[config.mk]
export PLATFORM = asap7
export DESIGN_NAME = demux_nline_reg
export DESIGN_NICKNAME = d
export VERILOG_FILES = /design/src/rtl/demux_nline_reg.sv
export SDC_FILE = /design/constraint.sdc
export NUM_CORES = 1
export LEC_CHECK = 0
export ABC_AREA = 1
export BUFFER_PORTS_ARGS = -buffer_cell BUFx2_ASAP7_75t_R
export CAP_MARGIN = 20
export CORE_MARGIN = 1.5
export CORE_UTILIZATION = 49
export CORNER = BC
export CTS_CLUSTER_DIAMETER = 5
export DETAILED_ROUTE_END_ITERATION = 6
export GPL_TIMING_DRIVEN = 1
export PLACE_DENSITY = 0.77
export SLEW_MARGIN = 40
export SYNTH_ARGS = -nofsm -noshare
export SYNTH_HDL_FRONTEND = slang
export SYNTH_SLANG_ARGS = --single-unit
[constraint.sdc]
# times in ps, capacitances in fF
create_clock -name clk -period 160 [get_ports clk]
set_clock_uncertainty 10 [all_clocks]
set_input_delay 8 -clock clk [delete_from_list [all_inputs] [get_ports clk]]
set_output_delay 8 -clock clk [all_outputs]
set_load 3 [all_outputs]
[src/rtl/demux_nline_reg.sv]
// demux_nline_reg: registered 1-to-NOUT demultiplexer with valid/ready handshakes.
// Each output channel owns a one-entry holding register, so a stalled consumer
// only ever blocks words addressed to its own channel. Idle channels drive zero.
// Optional broadcast mode is enabled by defining DEMUX_BCAST_EN, which adds the
// in_bcast input; without it the logic behaves as if in_bcast were tied low.
module demux_nline_reg #(
    parameter int WIDTH = 8,
    parameter int NOUT  = 4,
    parameter int SEL_W = 2
) (
    input  logic                  clk,
    input  logic                  clr_n,
`ifdef DEMUX_BCAST_EN
    input  logic                  in_bcast,
`endif
    input  logic [WIDTH-1:0]      in_data,
    input  logic [SEL_W-1:0]      in_sel,
    input  logic                  in_valid,
    output logic                  in_ready,
    output logic [NOUT*WIDTH-1:0] out_data,
    output logic [NOUT-1:0]       out_valid,
    input  logic [NOUT-1:0]       out_ready,
    output logic                  sel_err
);

    // One extra bit so the range compare cannot wrap when 2**SEL_W == NOUT.
    localparam logic [SEL_W:0] NOUT_L = (SEL_W + 1)'(NOUT);

    logic                        bcast;
    logic [NOUT-1:0]             free;
    logic                        sel_ok;
    logic                        sel_free;
    logic                        all_free;
    logic                        accept;
    logic [NOUT-1:0]             load;

    logic [NOUT-1:0][WIDTH-1:0]  data_p1;
    logic [NOUT-1:0]             vld_p1;
    logic                        err_p1;

`ifdef DEMUX_BCAST_EN
    assign bcast = in_bcast;
`else
    assign bcast = 1'b0;
`endif

    // A channel can take a word when it is empty or is being emptied this cycle.
    assign free   = ~vld_p1 | out_ready;
    assign sel_ok = ({1'b0, in_sel} < NOUT_L);

    // Look up the addressed channel's free flag without indexing past NOUT.
    always_comb begin
        sel_free = 1'b0;
        for (int k = 0; k < NOUT; k++) begin
            if (in_sel == SEL_W'(k)) begin
                sel_free = free[k];
            end
        end
    end

    assign all_free = &free;

    // Out-of-range words are always taken (and dropped); broadcast needs every channel.
    assign in_ready = bcast ? all_free : (sel_ok ? sel_free : 1'b1);
    assign accept   = in_valid && in_ready;

    // Per-channel load strobe: the addressed channel, or all of them on broadcast.
    always_comb begin
        load = '0;
        for (int k = 0; k < NOUT; k++) begin
            load[k] = accept && (bcast || (in_sel == SEL_W'(k)));
        end
    end

    // Stage p1: holding registers; refill wins over drain, drain clears data to zero.
    always_ff @(posedge clk or negedge clr_n) begin
        if (!clr_n) begin
            data_p1 <= '0;
            vld_p1  <= '0;
            err_p1  <= 1'b0;
        end else begin
            err_p1 <= accept && !bcast && !sel_ok;
            for (int k = 0; k < NOUT; k++) begin
                if (load[k]) begin
                    data_p1[k] <= in_data;
                    vld_p1[k]  <= 1'b1;
                end else if (vld_p1[k] && out_ready[k]) begin
                    data_p1[k] <= '0;
                    vld_p1[k]  <= 1'b0;
                end
            end
        end
    end

    assign out_data  = data_p1;
    assign out_valid = vld_p1;
    assign sel_err   = err_p1;

endmodule

[asap7_excerpts/config.mk]
# Some lines of asap7/config.mk
# The design's config.mk overrides what is set with ?=.
export DONT_USE_CELLS          = *x1p*_ASAP7* *xp*_ASAP7*
export DONT_USE_CELLS          += SDF* ICG*
export PLACE_DENSITY ?= 0.60
export MIN_ROUTING_LAYER       ?= M2
export MIN_CLK_ROUTING_LAYER   ?= M4
export MAX_ROUTING_LAYER       ?= M7
[asap7_excerpts/tech.lef]
# Some lines of asap7/lef/asap7_tech_1x_201209.lef
LAYER M1
  TYPE ROUTING ;
  DIRECTION VERTICAL ;
  PITCH 0.036 ;
  WIDTH 0.018 ;
END M1
LAYER M2
  TYPE ROUTING ;
  DIRECTION HORIZONTAL ;
  WIDTH 0.018 ;
  PITCH 0.045 0.036 ;
END M2
LAYER M3
  TYPE ROUTING ;
  DIRECTION VERTICAL ;
  PITCH 0.036 ;
  WIDTH 0.018 ;
END M3
LAYER M4
  TYPE ROUTING ;
  DIRECTION HORIZONTAL ;
  PITCH 0.048 ;
  WIDTH 0.024 ;
END M4
LAYER M5
  TYPE ROUTING ;
  DIRECTION VERTICAL ;
  PITCH 0.048 ;
  WIDTH 0.024 ;
END M5
LAYER M6
  TYPE ROUTING ;
  DIRECTION HORIZONTAL ;
  PITCH 0.064 ;
  WIDTH 0.032 ;
END M6
LAYER M7
  TYPE ROUTING ;
  DIRECTION VERTICAL ;
  PITCH 0.064 ;
  WIDTH 0.032 ;
  TYPE ROUTING ;
  DIRECTION VERTICAL ;
END M7
# Some lines of asap7/lef/asap7sc7p5t_28_R_1x_220121a.lef
SITE asap7sc7p5t
  CLASS CORE ;
  SIZE 0.054 BY 0.270 ;
END asap7sc7p5t
[asap7_excerpts/setRC.tcl]
# Some lines of asap7/setRC.tcl
# Resistance in kohm and capacitance in fF, per um of wire. Final timing uses extracted values instead.
set_layer_rc -layer M2 -resistance 4.62311E-02 -capacitance 1.84542E-01
set_layer_rc -layer M3 -resistance 3.63251E-02 -capacitance 1.53955E-01
set_layer_rc -layer M4 -resistance 2.03083E-02 -capacitance 1.89434E-01
set_layer_rc -layer M5 -resistance 1.93005E-02 -capacitance 1.71593E-01
set_layer_rc -layer M6 -resistance 1.18619E-02 -capacitance 1.76146E-01
set_layer_rc -layer M7 -resistance 1.25311E-02 -capacitance 1.47030E-01
set_wire_rc -signal -resistance 3.23151E-02 -capacitance 1.73323E-01
set_wire_rc -clock -resistance 5.13971E-02 -capacitance 1.44549E-01
[asap7_excerpts/cells.lib]
/* Excerpt of the cell library that the flow read, with its values unchanged. Cells: for some kinds
   of gate, the type with the most instances after synthesis of the first run. Some cells of the
   worst setup path after synthesis of the first run are included. Delay tables are given for some
   arcs of that path. All files have the units and conditions of the first. Everything else is left
   out. */
/* asap7/lib/NLDM/asap7sc7p5t_INVBUF_RVT_FF_nldm_220122.lib.gz */
library (asap7sc7p5t_INVBUF_RVT_FF_nldm_211120) {
  delay_model : table_lookup;
  capacitive_load_unit (1,ff);
  leakage_power_unit : "1pW";
  time_unit : "1ps";
  voltage_unit : "1V";
  nom_temperature : 0;
  nom_voltage : 0.77;
  operating_conditions (PVT_0P77V_0C) {
    process : 1;
    temperature : 0;
    voltage : 0.77;
  }
  lu_table_template (delay_template_7x7_x1) {
    variable_1 : input_net_transition;
    variable_2 : total_output_net_capacitance;
  }
  cell (INVx1_ASAP7_75t_R) {
    area : 0.04374;
    leakage_power () {
      value : 32.6162;
    }
    pin (Y) {
      direction : output;
      function : "!A";
      timing () {
        related_pin : "A";
        timing_sense : negative_unate;
        timing_type : combinational;
        cell_rise (delay_template_7x7_x1) {
          index_1 ("5, 10, 20, 40, 80, 160, 320");
          index_2 ("0.72, 1.44, 2.88, 5.76, 11.52, 23.04, 46.08");
          values ( \
            "5.14806, 7.10554, 10.9386, 18.4988, 33.611, 63.8098, 124.057", \
            "6.61307, 8.77241, 12.5882, 20.1878, 35.2695, 65.3812, 125.717", \
            "8.68634, 11.5546, 16.0743, 23.6779, 38.7117, 68.7532, 129.057", \
            "11.5826, 15.3862, 21.4407, 30.6086, 45.8807, 76.0423, 136.01", \
            "15.5679, 20.7902, 28.861, 41.2033, 59.6935, 89.9615, 149.886", \
            "21.3729, 28.3053, 39.0587, 55.8996, 80.5968, 117.616, 178.899", \
            "30.1036, 39.2435, 53.6985, 75.924, 109.691, 159.007, 233.942" \
          );
        }
      }
    }
    pin (A) {
      direction : input;
      capacitance : 0.683716;
    }
  }
}
/* asap7/lib/NLDM/asap7sc7p5t_OA_RVT_FF_nldm_211120.lib.gz */
library (asap7sc7p5t_OA_RVT_FF_nldm_211120) {
  cell (OAI21x1_ASAP7_75t_R) {
    area : 0.11664;
    leakage_power () {
      value : 91.5746;
    }
    pin (Y) {
      direction : output;
      function : "(!A1 * !A2) + (!B)";
    }
    pin (A1) {
      direction : input;
      capacitance : 1.23921;
    }
    pin (A2) {
      direction : input;
      capacitance : 1.07892;
    }
    pin (B) {
      direction : input;
      capacitance : 1.37889;
    }
  }
}
/* asap7/lib/NLDM/asap7sc7p5t_SIMPLE_RVT_FF_nldm_211120.lib.gz */
library (asap7sc7p5t_SIMPLE_RVT_FF_nldm_250407) {
  lu_table_template (delay_template_7x7) {
    variable_1 : input_net_transition;
    variable_2 : total_output_net_capacitance;
  }
  cell (NAND2x1_ASAP7_75t_R) {
    area : 0.08748;
    pin (Y) {
      direction : output;
      function : "(!A) + (!B)";
      timing () {
        related_pin : "B";
        timing_sense : negative_unate;
        timing_type : combinational;
        cell_rise (delay_template_7x7) {
          index_1 ("5, 10, 20, 40, 80, 160, 320");
          index_2 ("0.72, 1.44, 2.88, 5.76, 11.52, 23.04, 46.08");
          values ( \
            "6.22961, 8.31209, 12.2772, 19.9626, 35.14, 65.3641, 125.764", \
            "7.80387, 9.91639, 13.8902, 21.6295, 36.8554, 67.1283, 127.512", \
            "10.0462, 12.84, 17.2648, 25.0184, 40.2995, 70.6058, 131.058", \
            "13.3297, 16.99, 22.7989, 31.8865, 47.2529, 77.6117, 138.115", \
            "18.2496, 23.0692, 30.6842, 42.7136, 61.0688, 91.7357, 152.261", \
            "25.8527, 32.0535, 42.1948, 58.0262, 82.2779, 119.461, 180.477", \
            "38.1517, 46.3585, 59.5284, 80.5217, 112.785, 161.697, 236.168" \
          );
        }
      }
    }
    pin (A) {
      direction : input;
      capacitance : 1.07898;
    }
    pin (B) {
      direction : input;
      capacitance : 1.08055;
    }
  }
  cell (NAND3x1_ASAP7_75t_R) {
    area : 0.16038;
    cell_leakage_power : 109.163;
    leakage_power () {
      value : 109.163;
    }
    pin (Y) {
      direction : output;
      function : "(!A) + (!B) + (!C)";
    }
    pin (A) {
      direction : input;
      capacitance : 1.42068;
    }
    pin (B) {
      direction : input;
      capacitance : 1.38196;
    }
    pin (C) {
      direction : input;
      capacitance : 1.33341;
    }
  }
  cell (NOR2x1_ASAP7_75t_R) {
    area : 0.08748;
    cell_leakage_power : 45.8729;
    leakage_power () {
      value : 45.8729;
    }
    pin (Y) {
      direction : output;
      function : "(!A * !B)";
    }
    pin (A) {
      direction : input;
      capacitance : 1.08944;
    }
    pin (B) {
      direction : input;
      capacitance : 1.10419;
    }
  }
}
/* asap7/lib/NLDM/asap7sc7p5t_SEQ_RVT_FF_nldm_220123.lib */
library (asap7sc7p5t_SEQ_RVT_FF_nldm_220123) {
  cell (DFFASRHQNx1_ASAP7_75t_R) {
    area : 0.37908;
    leakage_power () {
      value : 190.671;
    }
    pin (QN) {
      direction : output;
      function : "IQN";
    }
    pin (CLK) {
      direction : input;
      capacitance : 0.503152;
    }
    pin (D) {
      direction : input;
      capacitance : 0.623429;
    }
    pin (RESETN) {
      direction : input;
      capacitance : 0.802909;
    }
    pin (SETN) {
      direction : input;
      capacitance : 1.16446;
    }
    ff (IQN,IQNN) {
      clear : "!SETN";
      clocked_on : "CLK";
      next_state : "!D";
      preset : "!RESETN";
    }
  }
}
The excerpt's cells in the synthesized netlist of the first run
{"cell": "INVx1", "n": 39, "area_um2": 1.706}
{"cell": "OAI21x1", "n": 37, "area_um2": 4.316}
{"cell": "DFFASRHQNx1", "n": 36, "area_um2": 13.647}
{"cell": "NAND3x1", "n": 32, "area_um2": 5.132}
{"cell": "NAND2x1", "n": 10, "area_um2": 0.875}
{"cell": "NOR2x1", "n": 10, "area_um2": 0.875}
{"cell": "other types (13)", "n": 31, "area_um2": 3.572}
{"cell": "total", "n": 195, "area_um2": 30.122}

Cell delays on the worst setup path before layout of the first run
No wires, ideal clock.
{"block": "synth_launch", "kind": "flip-flop to flip-flop", "launch_clk_at_ps": 0.0}
{"cell": "DFFASRHQNx1", "pins": "CLK->QN", "edges": "rise->fall", "input_transition_ps": 0.0, "load_fF": 1.77, "cell_delay_ps": 40.4}
{"cell": "INVx1", "pins": "A->Y", "edges": "fall->rise", "input_transition_ps": 20.9, "load_fF": 5.16, "cell_delay_ps": 22.4}
{"cell": "NAND2x1", "pins": "A->Y", "edges": "rise->fall", "input_transition_ps": 33.9, "load_fF": 1.08, "cell_delay_ps": 9.7}
{"cell": "NAND2x1", "pins": "B->Y", "edges": "fall->rise", "input_transition_ps": 11.2, "load_fF": 1.08, "cell_delay_ps": 9.2}
{"cell": "NAND2x1", "pins": "A->Y", "edges": "rise->fall", "input_transition_ps": 17.9, "load_fF": 1.22, "cell_delay_ps": 8.7}
{"cell": "OAI21x1", "pins": "A1->Y", "edges": "fall->rise", "input_transition_ps": 10.7, "load_fF": 4.31, "cell_delay_ps": 18.6}
{"cell": "OAI21x1", "pins": "A2->Y", "edges": "rise->fall", "input_transition_ps": 31.0, "load_fF": 8.63, "cell_delay_ps": 27.2}
{"cell": "OAI21x1", "pins": "A2->Y", "edges": "fall->rise", "input_transition_ps": 44.3, "load_fF": 0.62, "cell_delay_ps": 13.3}
{"block": "synth_capture", "arrival_time_ps": 149.4, "t_required_ps": 134.6, "setup_slack_ps": -14.8}

==> impl_summary.md, run 1 <==
Timing
The worst hold slack is roughly 2.5 ps. The top achievable clock speed is ~5500 MHz. The number of hold-slack violations in the final timing report came to 0. In the post-route analysis, the smallest setup slack over all paths is -20.7 ps. Setup repair after global routing could not meet its margin everywhere.

The final worst-path cycle share is 113%. The max-slew violation count was 0. For the finished layout, the period the worst path requires is about 180 ps. The slew at the pin with the worst max-slew slack is approximately 130 ps.

The tightest slew margin relative to the limit is between 60% and 70%. The setup violation total in the final timing report is 36.

Logic synthesis
The simple-gate area share of the yosys netlist is between 20% and 30%. The area of the mapped netlist is between 30 and 40 µm². Of the total synthesized cell area, the portion taken by full adders, half adders and majority gates is 0%. After technology mapping, the gate count stands at roughly 200. In this run, distinct cell masters in the synthesized netlist total 19. The sequential fraction of the synthesis area is about 45%. For this run, the number of Yosys warnings is 1. After synthesis, the largest family of logic cells by area is simple AND/OR/NAND/NOR gates.

Counting flops and latches in the post-synthesis netlist gives 36. Summing the areas of all compound-gate instances in the mapped netlist gives between 10% and 20% of the synthesized area. After synthesis, the mean cell area works out to about 0.15 µm². Summing the areas of all xor and xnor instances in the mapped netlist gives 0% of the synthesized area.

Flow run
The count of max-cap constraint violations is 0.

Global routing
The first-pass GRT wire length is around 1000 µm. The maximum number of pins on one net before global-route repair is 37. The number of global-route vias before repair is roughly 2000. The final global-route overflow total is 0. Global routing consumed, over all layers together, 6.34% of the routing resources.

Route
The detailed-router iteration count before antenna repair is 4. The residual DRC count is 0. The residual antenna-violating net count after detailed routing is 0. The routed design has 590 µm of wire. The wire length on M3 is about 300 µm. The detailed router's first-iteration violation count is 35. The detail-routed via count per cell is between 5 and 6. The routed layout has roughly 2100 vias. The routed length on M2 is ~230 µm. After detailed routing, the average wire length per cell comes to about 1.5 µm. Summed over all nets, wire length on M4 after detailed routing comes to roughly 55 µm. The top layer reached by signal wires is M5.

Placement
Once detailed placement completed, the half-perimeter wirelength came to 461 µm. The final weighted congestion in routability-driven placement is about 0.49. The count of port buffers added during placement is 53.

Cells and area
Leaving out fill and tap cells, the most frequent cell in the layout is BUFx2_ASAP7_75t_R. The proportion of layout cells with a drive suffix above 1 is approximately 37%. In the final design database the tool counted ~340 nets. The end-of-flow core utilization is 69.6%.

Relative to the synthesized area, the layout overhead comes to 35.9%. Leaving out fill and tap cells, the most frequent cells in the layout are BUFx2_ASAP7_75t_R, INVx1_ASAP7_75t_R, OAI21x1_ASAP7_75t_R, DFFASRHQNx1_ASAP7_75t_R, TIEHIx1_ASAP7_75t_R. The number of antenna diodes is 0.

Setup path
The kind of capture point of the worst setup path is an output pin. The start-to-end type of the worst setup path is reg -> out. The kind of start point of the critical path is a flip-flop. In this run the worst path has a maximum fanout of 3. For the worst setup path, the data required time is around 140 ps. Data on the critical path arrives at its endpoint at between 150 and 200 ps.

Pwr
IR analysis of the VDD net gives a maximum drop of ~5.7 mV. The leakage power is just under 20 nW. In this run the power density over the cells is approximately 25000 nW/µm².

CTS
The clock tree synthesis step divided the H-tree into 2 levels. The CTS tree is done. The TritonCTS buffer count is 5.

The CTS root buffer is BUFx2_ASAP7_75t_R. The buffer levels on the longest clock path is 2. The clock sink total is 36. Clock-pin slew was measured on the worst setup and hold paths at 25 ps. Clock latency on the worst-skew pair, taken at its later pin, is between 30 and 40 ps.

Die
The die is about 11 µm tall. The area of the die is roughly 120 µm². The die is 10.8 µm wide.

The effective utilization at floorplan is roughly half. The core area is 58.8 µm². The initialized floorplan defines 28 standard-cell rows. The I/O pin count is between 50 and 60.

Status
The checks that failed: setup timing. The flow ran to the end, but the final reports show violations.

Hold path
The path type of the worst min-delay path is in -> reg.
## final cells by class
cell class / instances / area (µm²)
multi-input combinational: 100 / 12.6
inverter: 43 / 2.01
fill: 317 / 17.8
tie: 37 / 1.62
clock buffer: 8 / 1.01
timing repair buffer: 102 / 8.43
tap: 56 / 1.63
sequential: 36 / 13.6
## per-layer routing
metal  global-route usage (%)  up-vias
M1                          -      824
M2                       14.4     1112
M3                       12.1      111
M4                       2.73       30
M5                       1.75        0
M6                          0        0
M7                          0        -
## what timing repair did
item                                    CTS  global route
hold endpoints to repair                 72             0
pin swaps                                 7             3
endpoints found under the setup margin   36            37
gates cloned                              0             1
resized for setup                         1             7
setup buffers                             3             0
hold buffers                             27             0
## final timing paths
check	start	to	slack (ps)	depth (start not counted)
min in group asynchronous	clr_n	out_data[31]	5	4
min reg2reg	out_data[5]	out_data[5]	28	1
max in group asynchronous	clr_n	out_valid[2]	98	4
max	out_valid[1]	in_ready	-21	6
max reg2reg	out_valid[0]	out_data[6]	-20	9
min	out_ready[1]	out_data[13]	3	6
## report_power, final
part / switching [mW] / internal [mW] / leakage, nW
registers: 0.0533 / 0.344 / 3.93
logic: 0.214 / 0.154 / 14.6
clock network: 0.115 / 0.154 / 0.826
total: 0.382 / 0.653 / 19.3
## registers in the layout (all words and copies together), names as in the netlist
register / cells
out_valid: 4
out_data: 32
## synthesized netlist by cell type, drive strengths merged
library cell / instances / area, µm²
AOI21: 1 / 0.117
TIELO: 1 / 0.0437
BUF: 14 / 1.85
NOR2: 12 / 1.17
TIEHI: 1 / 0.0437
OAI21: 37 / 4.32
NAND2: 13 / 1.31
AO21: 4 / 0.350
NAND3: 32 / 5.13
DFFASRHQN: 36 / 13.6
INV: 43 / 2.00
OAI22: 1 / 0.146
## critical path, cell delays in order (launching register included)
cell and delay [ps]:
DFFASRHQNx1_ASAP7_75t_R 47, NOR2x1_ASAP7_75t_R 17, NOR2x1_ASAP7_75t_R 11, NOR2x1_ASAP7_75t_R 11, BUFx3_ASAP7_75t_R 16, NAND2x2_ASAP7_75t_R 8
BUFx6f_ASAP7_75t_R 13
## metrics by stage
| step | setup WS (ps) | total power [mW] | cell area, µm² | cells | TNS, ps |
|---|---|---|---|---|---|
| after floorplan | -10.7 | 0.635 | 31.7 | 230 | -362 |
| after global placement | -11.2 | 0.751 | 37.4 | 343 | -332 |
| after detailed placement | -12.7 | 0.755 | 37.4 | 343 | -414 |
| after CTS | -22.0 | 1.03 | 40.6 | 381 | -650 |
| after global routing | -29.0 | 1.07 | 40.9 | 382 | -906 |
| final | -20.7 | 1.04 | 40.9 | 382 | -656 |
## kinds of logic (layout without fill, tap and decap cells)
logic type	Yosys count	in the layout
other	2	37
AND/OR/NAND/NOR	57	57
flip-flops	36	36
AO/OA/AOI/OAI	43	43
buffers and inverters	57	153
Note: power is estimated with default switching activity, not from simulation.
==> run 2, diff against run 1 <==
--- a/config.mk
+++ b/config.mk
@@ -9,12 +9,13 @@
 export BUFFER_PORTS_ARGS = -buffer_cell BUFx2_ASAP7_75t_R
 export CAP_MARGIN = 20
 export CORE_MARGIN = 1.5
-export CORE_UTILIZATION = 49
+export CORE_UTILIZATION = 44
 export CORNER = BC
 export CTS_CLUSTER_DIAMETER = 5
 export DETAILED_ROUTE_END_ITERATION = 6
 export GPL_TIMING_DRIVEN = 1
-export PLACE_DENSITY = 0.77
+export MAX_ROUTING_LAYER = M5
+export PLACE_DENSITY = 0.71
 export SLEW_MARGIN = 40
 export SYNTH_ARGS = -nofsm -noshare
 export SYNTH_HDL_FRONTEND = slang
==> run 2 against run 1 <==
Routed wire length increased by 5.3%. Sequential power barely moved. Non-clock buffer count increased by 2. Final area increased by 0.93%. First-iteration DRC count fell by 40%. Maximum frequency is 1.4% lower. Combinational power is 2% higher. Cell count rose by 1.6%. Critical path type is now reg -> reg. Sequential share of layout area down 0.31 points. The flow finishes with violations (hold timing, setup timing). Clock power down 22%. Global-route usage up 1.6 points. Critical endpoint is now out_data[24].
==> impl_summary.md, run 2 (synthesized netlist as in run 1, its figures left out) <==
Setup path
STA classifies the critical path startpoint as a flip-flop. STA classifies the critical path endpoint as a flip-flop. On the critical path, the stage with the largest delay is an instance of DFFASRHQNx1_ASAP7_75t_R.

The total buffers and inverters traversed by the critical path is 3 (+1). The delay of the slowest cell on the worst path was 48 ps (about the same). The largest fanout on the critical path is 8 (+5). The worst setup path is of the reg -> reg kind. In this design, the largest share of critical-path delay is due to flip-flops. The data required time of the critical path is 175 ps (+33 ps). Walking the worst path, the cells encountered are BUFx3 -> INVx2 -> NAND2x1 -> NAND2x1 -> NAND2x1 -> OAI21x1 -> OAI21x1 -> BUFx6f -> OAI21x1. The arrival time at the worst endpoint is 198 ps (+36 ps).

CTS
The number of H-tree branching levels is 2 (unchanged). The insertion delay of the later-clocked pin in the worst-skew pair is 37 ps (about the same). The buffer levels on the longest clock path came to 2 (unchanged). TritonCTS built the clock tree. The TritonCTS buffer count is 5 (unchanged). The clock slew at the register clock pins of the worst setup and hold paths came to 26 ps (about the same). The clock sink total is 36 (unchanged). The root buffer cell chosen for the clock tree is BUFx2_ASAP7_75t_R.

Timing
The final worst-path cycle share is 114% (+1.6 points). The final period demand of the worst path is 183 ps (+2.49 ps). The number of hold-slack violations in the final timing report is 7 (+7). The worst hold slack is -0.877 ps (-3.40 ps).

The top achievable clock speed is 5460 MHz (-1.4%). The setup total negative slack came to -718 ps (-61.3 ps). The setup violation total in the final timing report was 36 (unchanged).

The slew at the pin with the worst max-slew slack is 119 ps (-8.05 ps). The max-slew violation count is 0 (unchanged). Setup repair after global routing could not meet its margin everywhere.

The tightest slew margin relative to the limit was 62.7% (+2.5 points). The worst-case setup margin in the final layout was -23.2 ps (-2.49 ps).

Route
The detailed-router iteration count before antenna repair is 3 (-1). The residual DRC count is 0 (unchanged). The detailed router's first-iteration violation count is 21 (-40%).

The residual antenna-violating net count after detailed routing was 0 (unchanged). The via total after detailed routing is 2122 (+2.2%). The detail-routed via count per cell is 5.47 (+0.59%). The routed wire length per instance was 1.60 µm (+3.6%). The total detailed-routing wirelength came to 621 µm (+5.3%).

Global routing
The overall routing resource usage is 7.91% (+1.6 points). The number of global-route vias before repair was 1986 (+0.35%). The first-pass GRT wire length is 970 µm (-1.0%).

The final global-route overflow total is 0 (unchanged). The maximum number of pins on one net before global-route repair is 37 (unchanged).

Cells and area
The leading cell type in the layout, fill and taps excluded is BUFx2_ASAP7_75t_R. The number of nets in the layout is 344 (+0.58%). The top cell types in the final layout, fill and taps aside, are BUFx2_ASAP7_75t_R, INVx1_ASAP7_75t_R, OAI21x1_ASAP7_75t_R, DFFASRHQNx1_ASAP7_75t_R, TIEHIx1_ASAP7_75t_R. The layout overhead on the synthesized area is 37.2%. The flip-flop count of the largest register after layout is 32 (unchanged). The number of antenna diodes is 0 (unchanged). The proportion of layout cells with a drive suffix above 1 is 38.1% (+0.99 points). The final standard cell count with taps included and fillers excluded is 388 (+1.6%).

Status
The final reports fail on hold timing, setup timing. The run finished, with violations left.

Placement
The half-perimeter wire length after detailed placement was 461 µm (+0.13%). The number of cells in the design after placement is 346 (+0.87%). The count of port buffers added during placement is 53 (unchanged). The final weighted congestion in routability-driven placement is 0.537 (+8.9%).

Pwr
The leakage power was 19.5 nW (+0.67%). The highest ir drop seen on vdd is 5.57 mV (-1.8%). The power density over the cells is 23800 nW/µm² (-5.8%).

Flow run
The count of max-cap constraint violations is 0 (unchanged).

Die
The width of the die was 11.3 µm (+4.0%). The effective utilization at floorplan is 45.0% (-6.2 points). The I/O pin count came to 55 (unchanged). The area of the die is 127 µm² (+8.2%). The vertical die dimension is 11.3 µm (+4.0%).

The core area was 66.9 µm² (+14%). The number of placement rows was 30 (+7.1%).

Hold path
The path type of the worst min-delay path is in -> async.
## run 2: cell count changes in the layout (fill, tap and decap cells not counted), sizes merged
cell	previous run	this run
BUF	110	111
INV	43	44
## run 2: per-layer routing
| layer | GRT usage, % | wire (µm) | vias up |
|---|---|---|---|
| M1 | - | - | 827 |
| M2 | 13.9 | 246 | 1159 |
| M3 | 12.1 | 306 | 112 |
| M4 | 1.80 | 48 | 24 |
| M5 | 1.79 | 19 | 0 |
| M6 | - | 0 | 0 |
| M7 | - | 0 | - |
## run 2: final cells by class
cell class | instances | area [µm²]
tap | 60 | 1.75
fill | 375 | 25.6
inverter | 43 | 2.01
clock inverter | 1 | 0.0729
timing repair buffer | 104 | 8.69
multi-input combinational | 100 | 12.9
sequential | 36 | 13.6
tie | 37 | 1.62
clock buffer | 7 | 0.671
## run 2: final timing paths
path | end | startpoint | slack (ps) | depth (start not counted)
worst max-delay path | out_data[24] | out_valid[0] | -23 | 9
worst min-delay path | out_data[28] | clr_n | -0.9 | 3
worst max register to register | out_data[24] | out_valid[0] | -23 | 9
worst min register to register | out_data[23] | out_data[23] | 28 | 1
max in group asynchronous | out_data[4] | clr_n | 113 | 3
min in group clk | out_data[8] | out_ready[1] | 3 | 6
## run 2: worst reg2reg max path: stages (launching register included)
cell,delay (ps)
DFFASRHQNx1_ASAP7_75t_R,48
BUFx3_ASAP7_75t_R,18
INVx2_ASAP7_75t_R,6
NAND2x1_ASAP7_75t_R,8
NAND2x1_ASAP7_75t_R,9
NAND2x1_ASAP7_75t_R,8
OAI21x1_ASAP7_75t_R,21
OAI21x1_ASAP7_75t_R,12
BUFx6f_ASAP7_75t_R,17
OAI21x1_ASAP7_75t_R,14
## run 2: what timing repair did
action	in CTS	in global routing
endpoints found under the hold margin	72	0
setup buffers	3	4
setup endpoints to repair	36	37
pin swaps	8	8
cloned	2	1
gates resized for setup	7	8
hold buffers	26	0
## run 2: per-stage QoR
step	setup slack [ps]	hold slack, ps	area [µm²]	util (%)	total power, mW
6_report	-23.2	-0.877	41.3	61.7	0.984
5_1_grt	-28.9	1.72	41.3	61.7	1.02
4_1_cts	-22.5	0.456	40.5	60.6	0.979
3_5_place_dp	-13.7	16.4	37.3	55.7	0.753
3_3_place_gp	-12.8	17.2	37.3	55.7	0.749
2_1_floorplan	-10.7	-18.9	31.7	-	0.635
## run 2: where the power goes
group | switching (mW) | internal [mW] | total (mW)
combinational | 0.217 | 0.159 | 0.377
sequential | 0.0535 | 0.344 | 0.398
clock | 0.114 | 0.0956 | 0.210
total | 0.385 | 0.599 | 0.984
